[config.mk]
export PLATFORM = ihp-sg13g2
export DESIGN_NAME = code_rx
export DESIGN_NICKNAME = d
export VERILOG_FILES = /design/src/rtl/code_rx_pkg.sv /design/src/rtl/ascii_digit_dec.sv /design/src/rtl/code_rx.sv
export SDC_FILE = /design/constraint.sdc
export NUM_CORES = 1
export LEC_CHECK = 0
export BUFFER_PORTS_ARGS = -buffer_cell sg13g2_buf_2
export CAP_MARGIN = 20
export CELL_PAD_IN_SITES_DETAIL_PLACEMENT = 0
export CELL_PAD_IN_SITES_GLOBAL_PLACEMENT = 1
export CORE_MARGIN = 25
export CORE_UTILIZATION = 45
export CTS_CLUSTER_DIAMETER = 30
export DETAILED_ROUTE_END_ITERATION = 10
export PLACE_DENSITY = 0.79
export SYNTH_ARGS = -nofsm -noshare
export SYNTH_HDL_FRONTEND = slang
export SYNTH_SLANG_ARGS = --single-unit
[constraint.sdc]
create_clock -name clk -period 1.28 [get_ports clk]
set_clock_uncertainty 0.1 [all_clocks]
set_input_delay 0.128 -clock clk [delete_from_list [all_inputs] [get_ports clk]]
set_output_delay 0.128 -clock clk [all_outputs]
set_load 0.01 [all_outputs]
[src/rtl/code_rx_pkg.sv]
// Shared definitions for the serial code receiver: FSM states, ASCII digit
// bounds and the default frame sync byte.
package code_rx_pkg;

  typedef enum logic [1:0] {
    HUNT  = 2'd0,
    RECV  = 2'd1,
    CHECK = 2'd2
  } rx_state_t;

  localparam logic [7:0] ASCII_ZERO   = 8'h30;
  localparam logic [7:0] ASCII_NINE   = 8'h39;
  localparam logic [7:0] SYNC_DEFAULT = 8'hA5;

endpackage

[src/rtl/ascii_digit_dec.sv]
// Combinational ASCII decimal digit decoder: flags '0'..'9' and yields the
// BCD nibble (low four bits of the byte minus ASCII '0').
module ascii_digit_dec
  import code_rx_pkg::*;
(
  input  logic [7:0] ascii,
  output logic [3:0] nibble,
  output logic       is_digit
);

  assign nibble   = 4'(ascii - ASCII_ZERO);
  assign is_digit = (ascii >= ASCII_ZERO) && (ascii <= ASCII_NINE);

endmodule

[src/rtl/code_rx.sv]
// Serial frame receiver: hunts for SYNC, shifts in N_BYTES ASCII digits LSB
// first on bit_en, and publishes them as packed BCD (first byte in top nibble).
module code_rx
  import code_rx_pkg::*;
#(
  parameter int         N_BYTES = 4,
  parameter logic [7:0] SYNC    = SYNC_DEFAULT,
  parameter int         TIMEOUT = 1024
) (
  input  logic                   clk,
  input  logic                   rst_n,
  input  logic                   bit_en,
  input  logic                   code,
  output logic [4*N_BYTES-1:0]   code_out,
  output logic                   code_valid,
  output logic                   frame_err,
  output logic                   busy
);

  localparam int NBITS = 8 * N_BYTES;
  localparam int CNT_W = $clog2(NBITS);
  localparam int TMR_W = $clog2(TIMEOUT);
  localparam logic [CNT_W-1:0] LAST_BIT  = CNT_W'(NBITS - 1);
  localparam logic [TMR_W-1:0] TMR_LIMIT = TMR_W'(TIMEOUT - 1);

  rx_state_t            state, state_n;
  logic [7:0]           win, win_n;
  logic [NBITS-1:0]     payload, payload_n;
  logic [CNT_W-1:0]     bitcnt, bitcnt_n;
  logic [TMR_W-1:0]     timer, timer_n;
  logic [4*N_BYTES-1:0] code_out_n;
  logic                 code_valid_n, frame_err_n;

  logic [4*N_BYTES-1:0] bcd;
  logic [N_BYTES-1:0]   is_digit;

  // Byte 0 arrives first and lands in the most-significant nibble.
  for (genvar i = 0; i < N_BYTES; i++) begin : g_dec
    ascii_digit_dec u_dec (
      .ascii    (payload[8*i +: 8]),
      .nibble   (bcd[4*(N_BYTES-1-i) +: 4]),
      .is_digit (is_digit[i])
    );
  end

  always_comb begin
    state_n      = state;
    win_n        = win;
    payload_n    = payload;
    bitcnt_n     = bitcnt;
    timer_n      = timer;
    code_out_n   = code_out;
    code_valid_n = 1'b0;
    frame_err_n  = 1'b0;
    unique case (state)
      HUNT: begin
        if (bit_en) begin
          win_n = {code, win[7:1]};
          if (win_n == SYNC) begin
            state_n  = RECV;
            bitcnt_n = '0;
            timer_n  = '0;
          end
        end
      end
      RECV: begin
        if (bit_en) begin
          payload_n[bitcnt] = code;
          bitcnt_n          = bitcnt + CNT_W'(1);
          timer_n           = '0;
          if (bitcnt == LAST_BIT) state_n = CHECK;
        end else if (timer == TMR_LIMIT) begin
          frame_err_n = 1'b1;
          state_n     = HUNT;
          win_n       = '0;
        end else begin
          timer_n = timer + TMR_W'(1);
        end
      end
      CHECK: begin
        if (&is_digit) begin
          code_out_n   = bcd;
          code_valid_n = 1'b1;
        end else begin
          frame_err_n  = 1'b1;
        end
        state_n = HUNT;
        win_n   = '0;
      end
      default: begin
        state_n = HUNT;
        win_n   = '0;
      end
    endcase
  end

  always_ff @(posedge clk or negedge rst_n) begin
    if (!rst_n) begin
      state      <= HUNT;
      win        <= '0;
      payload    <= '0;
      bitcnt     <= '0;
      timer      <= '0;
      code_out   <= '0;
      code_valid <= 1'b0;
      frame_err  <= 1'b0;
      busy       <= 1'b0;
    end else begin
      state      <= state_n;
      win        <= win_n;
      payload    <= payload_n;
      bitcnt     <= bitcnt_n;
      timer      <= timer_n;
      code_out   <= code_out_n;
      code_valid <= code_valid_n;
      frame_err  <= frame_err_n;
      busy       <= (state_n != HUNT);
    end
  end

endmodule

[ihp-sg13g2_excerpts/config.mk]
# Some lines of ihp-sg13g2/config.mk
# A value set with ?= is a default, which the design's own settings replace.
export DONT_USE_CELLS += \
sg13g2_lgcp_1 \
sg13g2_sighold \
sg13g2_slgcp_1 \
sg13g2_dfrbp_2
export IO_PLACER_V ?= Metal2
export IO_PLACER_H ?= Metal3
export MIN_ROUTING_LAYER    ?= Metal2
export MAX_ROUTING_LAYER    ?= Metal5
[ihp-sg13g2_excerpts/tech.lef]
# Some lines of ihp-sg13g2/lef/sg13g2_tech.lef
LAYER Metal2
  TYPE ROUTING ;
  DIRECTION VERTICAL ;
  PITCH 0.48 ;
  WIDTH 0.20 ;
END Metal2
LAYER Metal3
  TYPE ROUTING ;
  DIRECTION HORIZONTAL ;
  PITCH 0.42 ;
  WIDTH 0.20 ;
END Metal3
LAYER Metal4
  TYPE ROUTING ;
  DIRECTION VERTICAL ;
  PITCH 0.48 ;
  WIDTH 0.20 ;
END Metal4
LAYER Metal5
  TYPE ROUTING ;
  DIRECTION HORIZONTAL ;
  PITCH 0.42 ;
  WIDTH 0.20 ;
END Metal5
# Some lines of ihp-sg13g2/lef/sg13g2_stdcell.lef
SITE CoreSite
  CLASS CORE ;
  SIZE 0.48 BY 3.78 ;
END CoreSite
[ihp-sg13g2_excerpts/setRC.tcl]
# Some lines of ihp-sg13g2/setRC.tcl
# kohm/um and pF/um, for estimates until the routed wires are extracted.
set_layer_rc -layer Metal2 -resistance 2.53519E-03 -capacitance 1.69121E-04
set_layer_rc -layer Metal3 -resistance 1.54329E-03 -capacitance 1.82832E-04
set_layer_rc -layer Metal4 -resistance 6.31424E-04 -capacitance 1.66454E-04
set_layer_rc -layer Metal5 -resistance 6.84051E-04 -capacitance 8.57431E-05
set_wire_rc -signal -resistance 2.07259E-03 -capacitance 1.73072E-04
set_wire_rc -clock -resistance 2.48603E-03 -capacitance 1.44812E-04
[ihp-sg13g2_excerpts/cells.lib]
/* Excerpt of the cell library that the flow read, with its values unchanged. Cells: for some kinds
   of gate, the type with the most instances after synthesis. Some cells of the worst setup path
   after layout are included. Some of that path's arcs have their delay table, with only the index
   points near the path's slews and loads. Of an arc's conditions, only those that set its delay on
   the path are kept. The other tables are samples, cut to their first index points. Everything else
   is left out. */
/* ihp-sg13g2/lib/sg13g2_stdcell_typ_1p20V_25C.lib */
library (sg13g2_stdcell_typ_1p20V_25C) {
  delay_model : table_lookup;
  capacitive_load_unit (1,pf);
  leakage_power_unit : "1pW";
  time_unit : "1ns";
  voltage_unit : "1V";
  nom_temperature : 25;
  nom_voltage : 1.2;
  operating_conditions (sg13g2_stdcell_typ_1p20V_25C) {
    process : 1;
    temperature : 25;
    voltage : 1.2;
  }
  power_lut_template (POWER_7x7ds1) {
    variable_1 : input_transition_time;
    variable_2 : total_output_net_capacitance;
  }
  lu_table_template (TIMING_DELAY_7x7ds1) {
    variable_1 : input_net_transition;
    variable_2 : total_output_net_capacitance;
  }
  power_lut_template (passive_POWER_7x1ds1) {
    variable_1 : input_transition_time;
  }
  cell (sg13g2_buf_2) {
    area : 9.072;
    pin (X) {
      direction : "output";
      function : "A";
      timing () {
        related_pin : "A";
        timing_sense : positive_unate;
        timing_type : combinational;
        cell_rise (TIMING_DELAY_7x7ds1) {
          index_1 ("0.0966, 0.174, 0.3294");
          index_2 ("0.001, 0.0468");
          values ( \
            "0.0935084, 0.164723", \
            "0.117733, 0.190429", \
            "0.152792, 0.229717" \
          );
        }
      }
    }
    pin (A) {
      direction : "input";
      capacitance : 0.00261926;
      rise_capacitance : 0.002663;
      fall_capacitance : 0.00257552;
    }
  }
  cell (sg13g2_dfrbpq_1) {
    area : 48.9888;
    cell_leakage_power : 510.516;
    pin (Q) {
      direction : "output";
      function : "IQ";
      timing () {
        related_pin : "CLK";
        timing_sense : non_unate;
        timing_type : rising_edge;
        cell_fall (TIMING_DELAY_7x7ds1) {
          index_1 ("0.0186, 0.0966");
          index_2 ("0.001, 0.0234");
          values ( \
            "0.154285, 0.209118", \
            "0.191894, 0.246853" \
          );
        }
      }
    }
    pin (CLK) {
      direction : "input";
      capacitance : 0.00276968;
      rise_capacitance : 0.00296935;
      fall_capacitance : 0.00253673;
      internal_power () {
        rise_power (passive_POWER_7x1ds1) {
          index_1 ("0.0186, 0.0966, 0.174");
          values ( \
            "0.0110468, 0.0106605, 0.0106869" \
          );
        }
      }
    }
    pin (D) {
      direction : "input";
      capacitance : 0.00141962;
      rise_capacitance : 0.00140953;
      fall_capacitance : 0.00142972;
    }
    pin (RESET_B) {
      direction : "input";
      capacitance : 0.00508666;
      rise_capacitance : 0.00509659;
      fall_capacitance : 0.00507838;
    }
    ff (IQ,IQN) {
      clear : "RESET_B'";
      clocked_on : "CLK";
      next_state : "D";
    }
  }
  cell (sg13g2_mux2_1) {
    area : 18.144;
    cell_leakage_power : 246.339;
    pin (X) {
      direction : "output";
      function : "(!S*A0)+(S*A1)";
      internal_power () {
        related_pin : "S";
        rise_power (POWER_7x7ds1) {
          index_1 ("0.0186, 0.0966, 0.174");
          index_2 ("0.001, 0.0234");
          values ( \
            "0.00907677, 0.00945737", \
            "0.00898543, 0.00934673", \
            "0.00895423, 0.00924473" \
          );
        }
      }
    }
    pin (A0) {
      direction : "input";
      capacitance : 0.00278055;
      rise_capacitance : 0.00282301;
      fall_capacitance : 0.00273808;
    }
    pin (A1) {
      direction : "input";
      capacitance : 0.00288461;
      rise_capacitance : 0.0029269;
      fall_capacitance : 0.00284232;
    }
    pin (S) {
      direction : "input";
      capacitance : 0.00505031;
      rise_capacitance : 0.00509659;
      fall_capacitance : 0.00500403;
    }
  }
  cell (sg13g2_mux2_2) {
    area : 19.9584;
    pin (X) {
      direction : "output";
      function : "(!S*A0)+(S*A1)";
      timing () {
        related_pin : "S";
        timing_sense : negative_unate;
        timing_type : combinational;
        when : "(A0 * !A1)";
        cell_fall (TIMING_DELAY_7x7ds1) {
          index_1 ("0.0186, 0.0966");
          index_2 ("0.001, 0.0468, 0.078");
          values ( \
            "0.15996, 0.238554, 0.27659", \
            "0.193317, 0.272163, 0.310003" \
          );
        }
      }
    }
    pin (A0) {
      direction : "input";
      capacitance : 0.00277208;
      rise_capacitance : 0.00281155;
      fall_capacitance : 0.0027326;
    }
    pin (A1) {
      direction : "input";
      capacitance : 0.00287527;
      rise_capacitance : 0.00291488;
      fall_capacitance : 0.00283566;
    }
    pin (S) {
      direction : "input";
      capacitance : 0.00504218;
      rise_capacitance : 0.0050886;
      fall_capacitance : 0.00499575;
    }
  }
  cell (sg13g2_nand4_1) {
    area : 10.8864;
    pin (Y) {
      direction : "output";
      function : "!(A*B*C*D)";
      timing () {
        related_pin : "C";
        timing_sense : negative_unate;
        timing_type : combinational;
        cell_fall (TIMING_DELAY_7x7ds1) {
          index_1 ("0.0186, 0.0966");
          index_2 ("0.001, 0.0234, 0.039");
          values ( \
            "0.0791897, 0.257114, 0.379621", \
            "0.10484, 0.287102, 0.410026" \
          );
        }
      }
    }
    pin (A) {
      direction : "input";
      capacitance : 0.00287103;
      rise_capacitance : 0.00290247;
      fall_capacitance : 0.00283958;
    }
    pin (B) {
      direction : "input";
      capacitance : 0.00301034;
      rise_capacitance : 0.00310698;
      fall_capacitance : 0.00291369;
    }
    pin (C) {
      direction : "input";
      capacitance : 0.00302907;
      rise_capacitance : 0.00313842;
      fall_capacitance : 0.00291972;
    }
    pin (D) {
      direction : "input";
      capacitance : 0.00299934;
      rise_capacitance : 0.00312127;
      fall_capacitance : 0.00287742;
    }
  }
  cell (sg13g2_nor2_1) {
    area : 7.2576;
    cell_leakage_power : 82.9235;
    pin (Y) {
      direction : "output";
      function : "!(A+B)";
    }
    pin (A) {
      direction : "input";
      capacitance : 0.00304068;
      rise_capacitance : 0.00301218;
      fall_capacitance : 0.00306918;
    }
    pin (B) {
      direction : "input";
      capacitance : 0.00291906;
      rise_capacitance : 0.00299277;
      fall_capacitance : 0.00284534;
    }
  }
  cell (sg13g2_nor4_2) {
    area : 21.7728;
    pin (Y) {
      direction : "output";
      function : "!(A+B+C+D)";
      timing () {
        related_pin : "B";
        timing_sense : negative_unate;
        timing_type : combinational;
        cell_rise (TIMING_DELAY_7x7ds1) {
          index_1 ("0.0186, 0.0966, 0.174");
          index_2 ("0.001, 0.0468");
          values ( \
            "0.106402, 0.381209", \
            "0.131772, 0.407908", \
            "0.148284, 0.429142" \
          );
        }
      }
    }
    pin (A) {
      direction : "input";
      capacitance : 0.00575888;
      rise_capacitance : 0.00569235;
      fall_capacitance : 0.0058254;
    }
    pin (B) {
      direction : "input";
      capacitance : 0.00571716;
      rise_capacitance : 0.00569981;
      fall_capacitance : 0.0057345;
    }
    pin (C) {
      direction : "input";
      capacitance : 0.00567206;
      rise_capacitance : 0.00570015;
      fall_capacitance : 0.00564397;
    }
    pin (D) {
      direction : "input";
      capacitance : 0.00553397;
      rise_capacitance : 0.00571868;
      fall_capacitance : 0.00534926;
    }
  }
}
# Use of the excerpt's cells after synthesis

Cells by type:

| library cell     | number | total area (sq um) |
|---|---|---|
| dfrbpq_1         | 75     | 3,674.2 |
| mux2_1           | 49     | 889.1 |
| nor2_1           | 36     | 261.3 |
| nand4_1          | 10     | 108.9 |
| mux2_2           | 8      | 159.7 |
| nor4_2           | 1      | 21.8 |
| buf_2            | 1      | 9.1 |
| other types (24) | 152    | 1,444.2 |
| all cells        | 332    | 6,568.1 |

# Worst setup path after layout, arc by arc

Loads are pin plus wire capacitance. Wire resistance can move a delay away from a plain table lookup.

Path type: register to register
Launch clock arrival: 0.3305 ns

Arc by arc:

| library cell | timing arc | edge in and out | input wire delay (ns) | slew at the input (ns) | load capacitance (pF) | arc delay (ns) | output arrival (ns) |
|---|---|---|---|---|---|---|---|
| dfrbpq_1     | CLK to Q   | rise to fall    | 0.0000                | 0.0336                 | 0.0126                | 0.1898         | 0.5203 |
| nor2_1       | B to Y     | fall to rise    | 0.0002                | 0.0469                 | 0.0066                | 0.0779         | 0.5983 |
| nand4_1      | C to Y     | rise to fall    | 0.0001                | 0.0742                 | 0.0038                | 0.1202         | 0.7187 |
| buf_2        | A to X     | fall to fall    | 0.0000                | 0.0833                 | 0.0136                | 0.1082         | 0.8269 |
| nor4_2       | B to Y     | fall to rise    | 0.0002                | 0.0345                 | 0.0037                | 0.1278         | 0.9550 |
| buf_2        | A to X     | rise to rise    | 0.0000                | 0.1075                 | 0.0262                | 0.1361         | 1.0911 |
| buf_8        | A to X     | rise to rise    | 0.0002                | 0.0647                 | 0.0464                | 0.0961         | 1.1874 |
| mux2_2       | S to X     | rise to fall    | 0.0002                | 0.0368                 | 0.0022                | 0.1698         | 1.3574 |

Arrival: 1.3574 ns
Required time: 1.3958 ns
Setup slack: 0.0384 ns

==> impl_metrics.csv <==
group,metric,value,unit
floorplanning,core_area,14100,um^2
run_status,violations,"fanout limit",
setup_path,critical_path.most_common_cell,"buf_2",
layout,nFillCells,754,
pwr,peakVddDrop,10.6,mV
layout,postLayoutCoreUtil,54.9,%
floorplanning,die_x,171,um
synthesis,ys_seq_elements,75,
setup_path,startpoint_type,"register",
floorplanning,ios,23,
sta,slew_headroom,90.3,%
sta,fmax,805,MHz
setup_path,crit_path_top_delay_cell,"dfrbpq_1",
synthesis,yosys.cell_types.count,31,
setup_path,crit_path_start,"payload[14]",
place,dpl_worst_slack,-16.6,ps
place,io_buffers,22,
synthesis,ys.flop_type,"dfrbpq_1",
sta,hold_viol,0,
clock_tree,clockBufferDepth,2,
sta,rsz0062_at_grt,"yes",
layout,layout-drive-gt1-share,15.9,%
synthesis,yosysSeqAreaShare,55.9,%
synthesis,synth.top_cell.area_share,55.9,%
detailed_routing,drt_iter0_drc,143,
detailed_routing,metal2Wirelength,5.47,mm
pwr,power_density,847,nW/um^2
clock_tree,cts-root-buf,"buf_4",
place,dp.cells,402,
layout,multiInputGateArea,2670,um^2
run_status,status,"finished, violations left",
clock_tree,cts_tree,"built",
setup_path,crit_path_cell_trace,"nor2_1, nand4_1, buf_2, nor4_2, buf_2, buf_8, mux2_2",
layout,final_cell_mix,"75 x dfrbpq_1, 63 x buf_1, 49 x mux2_1",
detailed_routing,viasPerCell,6.08,
floorplanning,initial_core_util,46.7,%
sta,period_minus_slack,1240,ps
clock_tree,path_clk_slew,30,ps
hold_path,min_path_type,"primary input to register",
sta,worst_slack,38.5,ps
setup_path,slowest_delay,190,ps
setup_path,critPathTopFamily,"buffers and inverters",
setup_path,r2r_start,"payload[14]",
detailed_routing,drt-wirelength-per-cell,24.6,um
floorplanning,taps,0,
setup_path,critPathCapture,"code_out[11]",
synthesis,netlist_area,6570,um^2
clock_tree,clk_latency,330,ps
sta,worst_pin_slew,242,ps
layout,fin_cells,434,
setup_path,crit_cells,7,
sta,slew_viol_final,0,
sta,setup_tns,0,ps
setup_path,rr_worst_depth,7,
sta,setup_violations,0,
detailed_routing,ant_nets,0,
setup_path,reg2reg_slack,40,ps
place,dp_hpwl,8.00,mm
sta,min_period_over_period,97.0,%
detailed_routing,drc,0,
setup_path,endpoint_kind,"register",
detailed_routing,wl_metal4,149,um
setup_path,worstSetupPathType,"register to register",
floorplanning,rows,31,
synthesis,syn_avg_cell_area,19.8,um^2
clock_tree,clock-sinks,75,
detailed_routing,metal3_length,5.06,mm
layout,n_antenna_cell,0,
clock_tree,numCtsBuffers,17,
layout,layout_commonest_cell,"dfrbpq_1",
detailed_routing,vias,2640,
synthesis,yosysTopAreaCell,"dfrbpq_1",
global_route,grt_pass1_wl,17.4,mm
pwr,p_leak,442,nW
setup_path,cp_num_buf_inv,3,
floorplanning,die_area,29200,um^2
flow_run,cap_viol_max_count,0,
detailed_routing,routed_wl,10.7,mm
synthesis,syn_inst,332,
place,place_congestion,0.497,
synthesis,synth.area.top_cells,"dfrbpq_1 56%, mux2_1 14%, nor2_1 4.0%, mux2_2 2.4%, buf_1 2.1%",
sta,drv_fanout,1,
layout,syn_to_final_growth,17.5,%
setup_path,arrival,1360,ps
global_route,grt_max_degree,17,
detailed_routing,dr.pass1.iters,4,
clock_tree,h-tree-depth,4,
synthesis,ys.warnings.count,1,
setup_path,path_max_fanout,8,
layout,nets,435,
global_route,antenna_found_initial,0,
global_route,grt_overflow,0,
global_route,grt_usage,5.28,%
floorplanning,die_h,171,um
global_route,grt_pass1_vias,2747,
layout,regArea,3670,um^2
setup_path,r2r_end,"code_out[11]",
setup_path,cp.required,1400,ps
synthesis,synth_fp_nets,336,
-- routing by layer --
layer | up-vias | track usage (%) | part of all wire, %
Metal5 | - | 0 | 0
Metal3 | 36 | 8.76 | 47
Metal2 | 1173 | 12.7 | 51
Metal4 | 0 | 0.0467 | 1.4
Metal1 | 1431 | - | -
-- registers in the layout, indices dropped and copies added (netlist names) --
signal and count:
bitcnt 5, busy 1, code_out 16, code_valid 1
frame_err 1, payload 32, state 2, timer 10
win 7
-- how the worst min path moves through the flow --
stage | from | endpoint | slack, ps | depth (start not counted)
2_1_floorplan | rst_n | bitcnt[0] | 130 | 0
3_3_place_gp | payload[21] | payload[21] | 210 | 1
3_5_place_dp | payload[21] | payload[21] | 210 | 1
4_1_cts | bit_en | payload[0] | 90 | 4
5_1_grt | bit_en | bitcnt[3] | 70 | 4
6_report | bit_en | bitcnt[3] | 60 | 4
-- cell families (layout without fill, tap and decap cells) --
family	count (synthesis)	in the layout	synth area share, %
simple gates	127	127	17.6
flops	75	75	55.9
mux	57	57	16.0
compound gates	37	37	6.21
buf+inv	33	135	3.59
xor+xnor	3	3	0.663
-- cells in the mapped netlist, types with 2 or more instances --
cell and count:
dfrbpq_1 75, mux2_1 49, nor2_1 36, buf_1 19, nand2_1 16, nand3_1 15, inv_1 12, a21oi_1 10
nand4_1 10, o21ai_1 10, a21o_1 9, mux2_2 8, nor2b_1 8, a221oi_1 7, nand2b_1 7, nor4_1 7
nor3_1 5, and2_1 4, or2_1 4, and4_1 3, nor2b_2 3, or3_1 3, xnor2_1 3, nand3b_1 2
-- cell type report --
class | instances | share of cell area [%]
flip-flops and latches | 75 | 47.6
multi-input cells | 224 | 34.6
repair buffers | 101 | 11.6
clock buffers | 17 | 5.08
inverters | 12 | 0.846
clock inverters | 5 | 0.353
-- metrics by stage --
| stage | cell area (um^2) | total power [mW] | hold slack (ps) |
|---|---|---|---|
| final | 7720 | 6.54 | 64.4 |
| after global routing | 7720 | 6.85 | 72.8 |
| after floorplan | 6570 | 4.63 | 125 |
| after detailed placement | 7180 | 5.00 | 209 |
| after global placement | 7170 | 4.95 | 206 |
| after CTS | 7650 | 6.57 | 85.2 |
-- report_power, final --
part	internal (mW)	switching [mW]
Clock	0.953	0.609
Combinational	0.493	0.558
Sequential	3.73	0.199
Total	5.18	1.37
-- worst register-to-register path, stage delays in order, from the launching register on --
cell	delay, ps
dfrbpq_1	190
nor2_1	80
nand4_1	120
buf_2	110
nor4_2	130
buf_2	140
buf_8	100
mux2_2	170
-- repair_timing --
action                                  4_1_cts  5_1_grt
pin swaps                                     1        8
setup buffers                                 1        7
endpoints found under the hold margin         6        0
endpoints found under the setup margin        5       43
cloned                                        0        0
hold buffers                                  2        0
gates resized for setup                       0        6
No activity file was read; power rests on OpenSTA's default activity.
